File: config.mk
export PLATFORM = asap7
export DESIGN_NAME = calc_responder
export DESIGN_NICKNAME = d
export VERILOG_FILES = /design/src/rtl/calc_responder.sv
export SDC_FILE = /design/constraint.sdc
export NUM_CORES = 1
export LEC_CHECK = 0
export BUFFER_PORTS_ARGS = -buffer_cell BUFx2_ASAP7_75t_R
export CAP_MARGIN = 15
export CORE_MARGIN = 2
export CORE_UTILIZATION = 65
export CORNER = TC
export CTS_CLUSTER_SIZE = 10
export DETAILED_ROUTE_END_ITERATION = 8
export PLACE_DENSITY = 0.86
export SYNTH_ARGS = -nofsm -noshare
export SYNTH_HDL_FRONTEND = slang
export SYNTH_SLANG_ARGS = --single-unit
export TNS_END_PERCENT = 50
File: constraint.sdc
# times in ps, capacitances in fF
create_clock -name clk -period 680 [get_ports clk]
set_input_delay 204 -clock clk [delete_from_list [all_inputs] [get_ports clk]]
set_output_delay 204 -clock clk [all_outputs]
set_load 5 [all_outputs]
File: src/rtl/calc_responder.sv
// calc_responder: buffers x/y operand requests in a small FIFO, computes
// z = x + y over a fixed latency and returns it on a tagged valid/ready
// response channel.
// Ports:
//   clk, rst            single clock, synchronous active-high reset
//   req_valid/req_ready request handshake; x, y sampled on acceptance
//   rsp_valid/rsp_ready response handshake; z, rsp_tag held while valid
//   pending             outstanding requests (FIFO + in-flight)
//   busy                pending != 0
module calc_responder #(
    parameter int DATA_W  = 8,
    parameter int DEPTH   = 4,
    parameter int LATENCY = 2,
    parameter int TAG_W   = 4
) (
    input  logic                        clk,
    input  logic                        rst,
    input  logic                        req_valid,
    output logic                        req_ready,
    input  logic [DATA_W-1:0]           x,
    input  logic [DATA_W-1:0]           y,
    output logic                        rsp_valid,
    input  logic                        rsp_ready,
    output logic [DATA_W:0]             z,
    output logic [TAG_W-1:0]            rsp_tag,
    output logic [$clog2(DEPTH+2)-1:0]  pending,
    output logic                        busy
);

    localparam int PTR_W  = $clog2(DEPTH);
    localparam int CNT_W  = $clog2(DEPTH + 1);
    localparam int PEND_W = $clog2(DEPTH + 2);
    localparam int LAT_W  = $clog2(LATENCY + 1);

    localparam logic [1:0] IDLE    = 2'd0;
    localparam logic [1:0] COMPUTE = 2'd1;
    localparam logic [1:0] HOLD    = 2'd2;

    logic [DATA_W-1:0] mem_x   [DEPTH];
    logic [DATA_W-1:0] mem_y   [DEPTH];
    logic [TAG_W-1:0]  mem_tag [DEPTH];

    logic [PTR_W-1:0]  wr_ptr;
    logic [PTR_W-1:0]  rd_ptr;
    logic [CNT_W-1:0]  count;
    logic [TAG_W-1:0]  tag_ctr;

    logic [1:0]        state;
    logic [LAT_W-1:0]  cnt;
    logic [DATA_W-1:0] op_x;
    logic [DATA_W-1:0] op_y;
    logic [TAG_W-1:0]  op_tag;

    logic empty;
    logic push;
    logic pop;

    assign empty     = (count == '0);
    assign req_ready = (count != CNT_W'(DEPTH));
    assign push      = req_valid && req_ready;

    // The head is taken either from IDLE or in the same edge a held
    // result is handed off; a freshly pushed entry is never bypassed.
    always_comb begin
        pop = 1'b0;
        if (!empty) begin
            if (state == IDLE)
                pop = 1'b1;
            else if (state == HOLD && rsp_ready)
                pop = 1'b1;
        end
    end

    assign pending = PEND_W'(count) + PEND_W'(state != IDLE);
    assign busy    = (pending != '0);

    always_ff @(posedge clk) begin
        if (push) begin
            mem_x[wr_ptr]   <= x;
            mem_y[wr_ptr]   <= y;
            mem_tag[wr_ptr] <= tag_ctr;
        end
    end

    always_ff @(posedge clk) begin
        if (rst) begin
            wr_ptr  <= '0;
            rd_ptr  <= '0;
            count   <= '0;
            tag_ctr <= '0;
        end else begin
            if (push) begin
                wr_ptr  <= wr_ptr + PTR_W'(1);
                tag_ctr <= tag_ctr + TAG_W'(1);
            end
            if (pop)
                rd_ptr <= rd_ptr + PTR_W'(1);
            case ({push, pop})
                2'b10:   count <= count + CNT_W'(1);
                2'b01:   count <= count - CNT_W'(1);
                default: count <= count;
            endcase
        end
    end

    always_ff @(posedge clk) begin
        if (rst) begin
            state     <= IDLE;
            cnt       <= '0;
            op_x      <= '0;
            op_y      <= '0;
            op_tag    <= '0;
            rsp_valid <= 1'b0;
            z         <= '0;
            rsp_tag   <= '0;
        end else begin
            if (pop) begin
                op_x   <= mem_x[rd_ptr];
                op_y   <= mem_y[rd_ptr];
                op_tag <= mem_tag[rd_ptr];
                cnt    <= LAT_W'(LATENCY - 1);
            end
            case (state)
                IDLE: begin
                    if (pop)
                        state <= COMPUTE;
                end
                COMPUTE: begin
                    if (cnt == '0) begin
                        z         <= {1'b0, op_x} + {1'b0, op_y};
                        rsp_tag   <= op_tag;
                        rsp_valid <= 1'b1;
                        state     <= HOLD;
                    end else begin
                        cnt <= cnt - LAT_W'(1);
                    end
                end
                HOLD: begin
                    if (rsp_ready) begin
                        rsp_valid <= 1'b0;
                        state     <= pop ? COMPUTE : IDLE;
                    end
                end
                default: state <= IDLE;
            endcase
        end
    end

endmodule

==> results of run 1 <==
cells in the final DEF, fill, tap and decap left out:
master,netlist,final
BUFx4f,6,3
BUFx2,31,38
BUFx3,2,3
AO221x1,1,1
OAI21x1,5,5
AND2x2,23,23
OA211x2,46,46
AND5x1,1,1
OA31x2,1,1
AND3x4,3,3
AND4x1,2,2
AO21x2,12,12
OR2x2,7,7
MAJx2,5,5
XOR2x2,6,6
OA21x2,40,40
OR3x1,24,24
OR4x1,3,3
OA222x2,1,1
FAx1,1,1
NAND2x1,60,60
AOI21x1,13,13
AO21x1,73,73
XNOR2x2,16,16
NAND2x2,1,1
BUFx4,0,1
NAND3x1,1,1
BUFx24,0,2
AND3x1,11,11
DFFHQNx1,129,129
BUFx10,0,21
NOR2x1,82,82
INVx1,68,68
INVx3,0,4
cell type report:
cell class / instances / area (um^2) / share of cell area (%)
inverters: 68 / 2.97 / 3.11
well taps: 84 / 2.45 / 2.56
multi-input cells: 438 / 43.7 / 45.7
clock buffers: 27 / 5.61 / 5.86
repair buffers: 41 / 3.03 / 3.17
flip-flops and latches: 129 / 37.6 / 39.3
clock inverters: 4 / 0.292 / 0.305
per-stage QoR:
stage | hold WS [ps] | setup slack [ps] | util, % | cell area (um^2)
6_report | 54.4 | 168 | 72.7 | 95.7
5_1_grt | 56.1 | 158 | 72.7 | 95.7
4_1_cts | 54.4 | 169 | 72.7 | 95.7
3_5_place_dp | 54.3 | 204 | 68.2 | 89.8
3_3_place_gp | 53.6 | 212 | 68.2 | 89.8
2_1_floorplan | 52.1 | 264 | - | 88.6
worst max path at each step:
stage | start | end | slack [ps] | depth (start not counted)
after floorplan | count[0]$_SDFFE_PP0P_ | busy | 264 | 4
after global placement | rst | z[7]$_SDFFE_PP0P_ | 212 | 4
after detailed placement | rst | z[7]$_SDFFE_PP0P_ | 204 | 4
after CTS | count[0]$_SDFFE_PP0P_ | busy | 169 | 5
after global routing | state[1]$_SDFFE_PP0P_ | busy | 158 | 5
final | count[0]$_SDFFE_PP0P_ | busy | 168 | 5
state kept, by name, summed over array words and instances, names as in the netlist:
name / flops
rsp_tag: 4
mem_y: 32
wr_ptr: 2
op_tag: 4
tag_ctr: 4
rd_ptr: 2
mem_x: 32
state: 2
count: 3
op_x: 8
op_y: 8
mem_tag: 16
cnt: 2
z: 9
rsp_valid: 1
per-layer routing:
metal | global-route usage, % | vias up | share of wire, %
M5 | 1.72 | 0 | 2.1
M3 | 15.9 | 290 | 50
M4 | 2.64 | 41 | 8.8
M7 | 0 | - | 0
M1 | - | 2266 | -
M6 | 0 | 0 | 0
M2 | 17.2 | 3056 | 39
where the power goes:
part	internal, mW	switching (mW)	leakage [nW]
clock network	0.173	0.0894	8.71
registers	0.370	0.0694	29.3
logic	0.205	0.191	45.6
total	0.747	0.349	83.6
worst max-delay path, stage by stage, from the launching register on:
cell and delay [ps]:
DFFHQNx1 76, AO21x1 38, NOR2x1 14, XNOR2x2 39
OR3x1 27, BUFx2 28
logic make-up (layout without fill, tap and decap cells):
group	Yosys count	after routing
AND/OR/NAND/NOR	218	218
adder cells (fa/ha/maj)	6	6
buffers and inverters	113	140
AO/OA/AOI/OAI	192	192
flip-flops	129	129
XOR/XNOR	22	22
==> results.tsv, run 1 <==
metric	value	unit
wl_per_cell	1.96	um
synth_comb_area_leader	compound AO/OA/AOI/OAI gates	
hold_depth	1	
drt_drc_violations_left	0	
track_usage	7.72	%
synthDistinctLibCells	32	
cts_resized	0	
synth-simple-area-share	22.2	%
fin_cells	791	
gp_congestion	0.549	
fp.dieW	15.7	um
grt_max_degree	43	
tns	0	ps
rrSetupSlack	338	ps
syn_area	88.6	um^2
htree_levels	4	
hold_path_end	mem_tag[0][3]$_DFFE_PP_	
synth_area_leaders	DFFHQNx1 42%, NOR2x1 8.1%, AO21x1 7.2%	
hold_class	flip-flop to flip-flop	
async_reset_ff_share	0	%
synthFlopType	DFFHQNx1	
firstDrtPassIters	4	
syn2layout_area_growth	8.07	%
pwr_density_cell	11500	nW/um^2
cts.sinks	129	
post-route-period-util	75.2	%
irDropWorstVdd	3.96	mV
p_leak	83.6	nW
cts_setup_buffers	0	
drv_slew	0	
grt_pass1_wl	2.49	mm
num_io_pins	39	
postCtsHoldBufs	0	
timing.rr.start	count[1]$_SDFFE_PP0P_	
grt_pass1_vias	5220	
synth_fa_ha_area_share	0.971	%
fillers	665	
critPathKind	flip-flop to output port	
min_from	mem_tag[0][3]$_DFFE_PP_	
ys_ff_latch	129	
fin_nets	716	
finalCriticalPeriod	512	ps
cts_buffer_depth	2	
drtAntennaViolNets	0	
cp_max_fo	6	
drv_cap	0	
diodes	0	
synth_compound_area_share	22.2	%
syn_area_per_cell	0.130	um^2
grt.overflow.total	0	
synth_seq_area_share	42.5	%
timing.fmax	1950	MHz
drt-m2-wl	600	um
cts_tree	done	
slew_headroom	16.7	%
dp_hpwl	1.01	mm
clk_latency	85	ps
hold_violations	0	
tightest_slew	266	ps
path_clk_slew	14	ps
syn-num-nets	701	
synthCells	680	
finalPower	1.10	mW
start_kind	flip-flop	
drtIter0Drc	190	
cp.required	476	ps
rows	42	
status	completed	
yosys.area.top_type	DFFHQNx1	
m3_length	783	um
ys_top_cells_by_count	129 x DFFHQNx1, 82 x NOR2x1, 73 x AO21x1, 68 x INVx1, 60 x NAND2x1	
totalWireLength	1.55	mm
core_area	132	um^2
dieHeight	15.7	um
drive_gt1_share	33.0	%
synth_top_area_share	42.5	%
cts_buffers	17	
end_kind	output port	
finClkSkew	7.31	ps
vias	5653	
rsz0062_at_grt	no	
dp.cells	760	
io_buffers	38	
wl_m4	136	um
synth_xor_area_share	3.98	%
arrival	308	ps
die-area	246	um^2
finalSetupViolations	0	
r2r-end	count[0]$_SDFFE_PP0P_	
start_util	67.3	%
synth_most_common_cell	DFFHQNx1	
viasPerCell	7.15	
r2r_cells	5	
cts-root-buf	BUFx4	
yosysWarnings	1	
(Power assumes the default switching activity.)
==> run 2, diff against run 1 <==
Settings changed: ABC_AREA set to 1, CORE_UTILIZATION 65 to 61, PLACE_DENSITY 0.86 to 0.82.
Clock period 680 ps to 480 ps, I/O delays scaled along.
==> results.tsv, run 2 <==
metric	value	unit
irDropWorstVdd	6.91	mV
dp_hpwl	996	um
diodes	0	
final_cell_mix	128 x DFFHQNx1, 84 x OA21x2, 80 x AO21x1	
gp_congestion	0.544	
dp.cells	767	
hold_violations	0	
fin_nets	721	
io_buffers	38	
cts.sinks	129	
final_area	96.4	um^2
p_sw_share	33.8	%
syn-num-nets	693	
async_reset_ff_share	0	%
final_common_cell	DFFHQNx1	
cts_resized	0	
viasPerCell	7.01	
vias	5580	
cts_buffers	17	
start_kind	flip-flop	
syn_area	87.9	um^2
switchingPower	605	uW
largestRegisters	mem_x x32, mem_y x32, mem_tag x16	
grt_pass1_wl	2.45	mm
synth_seq_area_share	42.8	%
hold_class	flip-flop to flip-flop	
status	completed	
tightest_slew	146	ps
core_area	139	um^2
synthFlopType	DFFHQNx1	
syn_area_per_cell	0.131	um^2
htree_levels	4	
grt.overflow.total	0	
comb_power_share	42.2	%
grt_max_degree	47	
cp.required	336	ps
end_kind	output port	
drt_drc_violations_left	0	
num_io_pins	39	
fillers	660	
drtAntennaViolNets	0	
clk_latency	86	ps
drv_cap	0	
p_seq_share	38.3	%
dieHeight	16.0	um
path_clk_slew	14	ps
firstDrtPassIters	4	
postCtsHoldBufs	0	
slew_headroom	54.2	%
cts_setup_buffers	0	
multi_input_area	44.8	um^2
cts-root-buf	BUFx4	
fp.dieW	16.0	um
track_usage	7.09	%
critPathKind	flip-flop to output port	
cts_buffer_depth	2	
drv_slew	0	
cts_tree	done	
finalPower	1.79	mW
post-route-period-util	95.6	%
die-area	256	um^2
ys_top_cells_by_count	129 x DFFHQNx1, 84 x OA21x2, 80 x AO21x1, 75 x NAND2x1, 67 x NOR2x1	
pwr_density_cell	18600	nW/um^2
finalCriticalPeriod	459	ps
synth_area_leaders	DFFHQNx1 43%, OA21x2 9.7%, AO21x1 8.0%	
arrival	315	ps
worst_slack	21.1	ps
yosys.area.top_type	DFFHQNx1	
fin_cells	796	
rsz0062_at_grt	no	
finClkSkew	8.25	ps
synth_top_area_share	42.8	%
drive_gt1_share	32.7	%
grt_pass1_vias	5193	
start_util	63.5	%
wl_per_cell	1.84	um
p_clk_share	19.5	%
synthDistinctLibCells	30	
drtIter0Drc	98	
totalWireLength	1.46	mm
p_leak	83.3	nW
tns	0	ps
cp_max_fo	5	
post_dp_cell_area	90.9	um^2
synth_most_common_cell	DFFHQNx1	
regArea	37.6	um^2
place_ws	95.8	ps
finalSetupViolations	0	
rows	43	
internal-power	1.18	mW
ys_ff_latch	129	
syn2layout_area_growth	9.57	%
synthCells	672	
timing.fmax	2180	MHz
yosysWarnings	1	
[run 2: final timing paths]
kind,end,slack [ps],from,depth (start not counted)
max,busy,21,count[1]$_SDFFE_PP0P_,6
min reg2reg,rsp_tag[3]$_SDFFE_PP0P_,54,rsp_tag[3]$_SDFFE_PP0P_,1
min,rsp_tag[3]$_SDFFE_PP0P_,54,rsp_tag[3]$_SDFFE_PP0P_,1
max reg2reg,mem_x[2][6]$_DFFE_PP_,146,count[0]$_SDFFE_PP0P_,7
[run 2: kinds of logic (layout without fill, tap and decap cells)]
family	count (synthesis)	in the layout	synth area share (%)
compound gates	234	234	27.5
simple gates	207	207	21.1
flops	129	129	42.8
buf+inv	89	127	6.27
xor+xnor	12	12	2.19
fa+ha+maj	1	1	0.232
[run 2: layout make-up]
| type | count | share of cell area [%] |
|---|---|---|
| multi-input combinational | 454 | 46.5 |
| sequential | 129 | 39.1 |
| clock buffer | 28 | 5.58 |
| timing repair buffer | 48 | 3.90 |
| tap | 86 | 2.60 |
| inverter | 50 | 2.27 |
| clock inverter | 1 | 0.0757 |
[run 2: power groups by stage]
stage,combinational (mW),sequential (mW),clock (mW)
final,0.755,0.684,0.349
after global routing,0.792,0.694,0.362
after CTS,0.757,0.685,0.352
after detailed placement,0.753,0.694,0
after global placement,0.745,0.691,0
after floorplan,0.684,0.680,0
[run 2: routing by layer]
| metal | global-route usage, % | routed length (um) | share of wire [%] | vias up |
|---|---|---|---|---|
| M7 | 0 | 0 | 0 | - |
| M6 | 0 | 0 | 0 | 0 |
| M5 | 2.35 | 37 | 2.5 | 0 |
| M4 | 2.10 | 116 | 7.9 | 33 |
| M3 | 13.5 | 695 | 47 | 235 |
| M2 | 16.6 | 615 | 42 | 3039 |
| M1 | - | - | - | 2273 |
[run 2: worst max-delay path: stages (launching register included)]
cell and delay [ps]:
DFFHQNx1 78, NOR2x1 33, INVx1 18, NOR2x1 17
XOR2x2 30, OR3x1 28, BUFx2 27
[run 2: metrics by stage]
stage                     hold slack [ps]  utilization [%]
after floorplan                      51.4                -
after global placement               52.9             65.6
after detailed placement             53.4             65.6
after CTS                            53.5             69.5
after global routing                 55.2             69.5
final                                54.0             69.5
==> run 3, diff against run 2 <==
Settings changed: CORE_ASPECT_RATIO set to 1.4.
==> results.tsv, run 3 (synthesized netlist as in run 2, its figures left out) <==
metric	value	unit
cts-root-buf	BUFx4	
hold_class	flip-flop to flip-flop	
drt_drc_violations_left	0	
pwr_density_cell	18600	nW/um^2
totalWireLength	1.45	mm
cts_setup_buffers	0	
p_leak	84.7	nW
cp.required	336	ps
cts_buffers	17	
cp_cell_sequence	NOR2x1 -> INVx1 -> NOR2x1 -> XOR2x2 -> OR3x1 -> BUFx2	
drive_gt1_share	33.1	%
finalSetupViolations	0	
r2r_cells	7	
final_common_cell	DFFHQNx1	
crit_top_cell	NOR2x1	
finClkSkew	5.52	ps
slowest_stage	DFFHQNx1	
hold_violations	0	
num_io_pins	39	
syn2layout_area_growth	11.2	%
end_kind	output port	
wl_per_cell	1.78	um
switchingPower	613	uW
diodes	0	
firstDrtPassIters	3	
dieHeight	18.2	um
die-area	258	um^2
largestRegisters	mem_x x32, mem_y x32, mem_tag x16	
core_area	141	um^2
comb_power_share	41.5	%
drt-m2-wl	572	um
internal-power	1.21	mW
dp_hpwl	1.01	mm
grt_max_degree	46	
cp.depth	6	
fp.dieW	14.1	um
tns	0	ps
gp_congestion	0.551	
grt_pass1_vias	5253	
viasPerCell	6.70	
finalPower	1.82	mW
m3_length	741	um
timing.fmax	2160	MHz
clk_latency	83	ps
rsz0062_at_grt	no	
start_util	62.4	%
drtAntennaViolNets	0	
path_clk_slew	14	ps
wl_m4	110	um
multi_input_area	44.8	um^2
finalCriticalPeriod	462	ps
hold_depth	1	
htree_levels	4	
whs	52.9	ps
r2r-end	mem_y[1][5]$_DFFE_PP_	
critPathKind	flip-flop to output port	
cp_max_fo	5	
slew_headroom	31.8	%
io_buffers	38	
fillers	723	
drtIter0Drc	129	
hold_path_end	rsp_tag[1]$_SDFFE_PP0P_	
cts.sinks	129	
p_sw_share	33.6	%
tightest_slew	218	ps
grt_pass1_wl	2.43	mm
drv_cap	0	
path_buf_inv	2	
arrival	318	ps
dp.cells	787	
timing.rr.start	count[0]$_SDFFE_PP0P_	
cts_buffer_depth	2	
cts_tree	done	
regArea	37.6	um^2
vias	5489	
grt.overflow.total	0	
p_seq_share	37.6	%
min_from	rsp_tag[1]$_SDFFE_PP0P_	
critPathTopFamily	simple AND/OR/NAND/NOR gates	
fin_cells	819	
status	completed	
final_cell_mix	128 x DFFHQNx1, 84 x OA21x2, 80 x AO21x1	
p_clk_share	20.9	%
irDropWorstVdd	6.25	mV
rows	52	
slowest_delay	77	ps
fin_nets	723	
start_kind	flip-flop	
rrSetupSlack	155	ps
drv_slew	0	
post-route-period-util	96.3	%
track_usage	7.17	%
==> run 3: cell count changes in the layout (fill, tap and decap cells not counted) <==
| cell | before | now |
|---|---|---|
| BUFx2 | 42 | 41 |
| BUFx24 | 2 | 3 |
| BUFx3 | 8 | 9 |
| BUFx4f | 2 | 3 |
| BUFx6f | 2 | 3 |
| INVx3 | 1 | 2 |
| INVx5 | 0 | 1 |
==> run 3: what timing repair did <==
action | 4_1_cts | 5_1_grt
setup endpoints to repair | 0 | 1
gates resized for setup | 0 | 1
hold buffers | 0 | 0
==> run 3: cell type report <==
cell class,count,area share [%]
multi-input cells,454,45.8
flip-flops and latches,129,38.5
clock buffers,29,5.99
repair buffers,50,4.09
well taps,104,3.10
inverters,50,2.24
clock inverters,3,0.254
==> run 3: worst max path at each step <==
stage / start / to / slack, ps
CTS: count[0]$_SDFFE_PP0P_ / busy / 1
floorplan: count[1]$_SDFFE_PP0P_ / busy / 115
finish: count[1]$_SDFFE_PP0P_ / busy / 18
detailed placement: count[0]$_SDFFE_PP0P_ / busy / 91
global route: count[1]$_SDFFE_PP0P_ / busy / 4
global placement: count[0]$_SDFFE_PP0P_ / busy / 100
==> run 3: through the flow <==
step | setup WS [ps] | utilization, % | instance area (um^2)
finish | 17.9 | 69.3 | 97.8
global route | 4.24 | 69.3 | 97.8
CTS | 1.39 | 69.3 | 97.8
detailed placement | 90.7 | 65.0 | 91.6
global placement | 99.6 | 65.0 | 91.6
floorplan | 115 | - | 87.9
==> run 3: power by group through the flow <==
stage | clock network [mW] | registers (mW) | logic (mW)
floorplan | 0 | 0.680 | 0.684
global placement | 0 | 0.692 | 0.745
detailed placement | 0 | 0.695 | 0.756
CTS | 0.383 | 0.685 | 0.760
global route | 0.395 | 0.693 | 0.791
finish | 0.382 | 0.684 | 0.756
==> run 3: routing by layer <==
metal	up-vias	track usage, %	share of wire [%]
M7	-	0	0
M6	0	0	0
M5	0	1.82	2.1
M4	33	2.81	7.6
M3	198	14.9	51
M2	2978	15.3	39
M1	2280	-	-
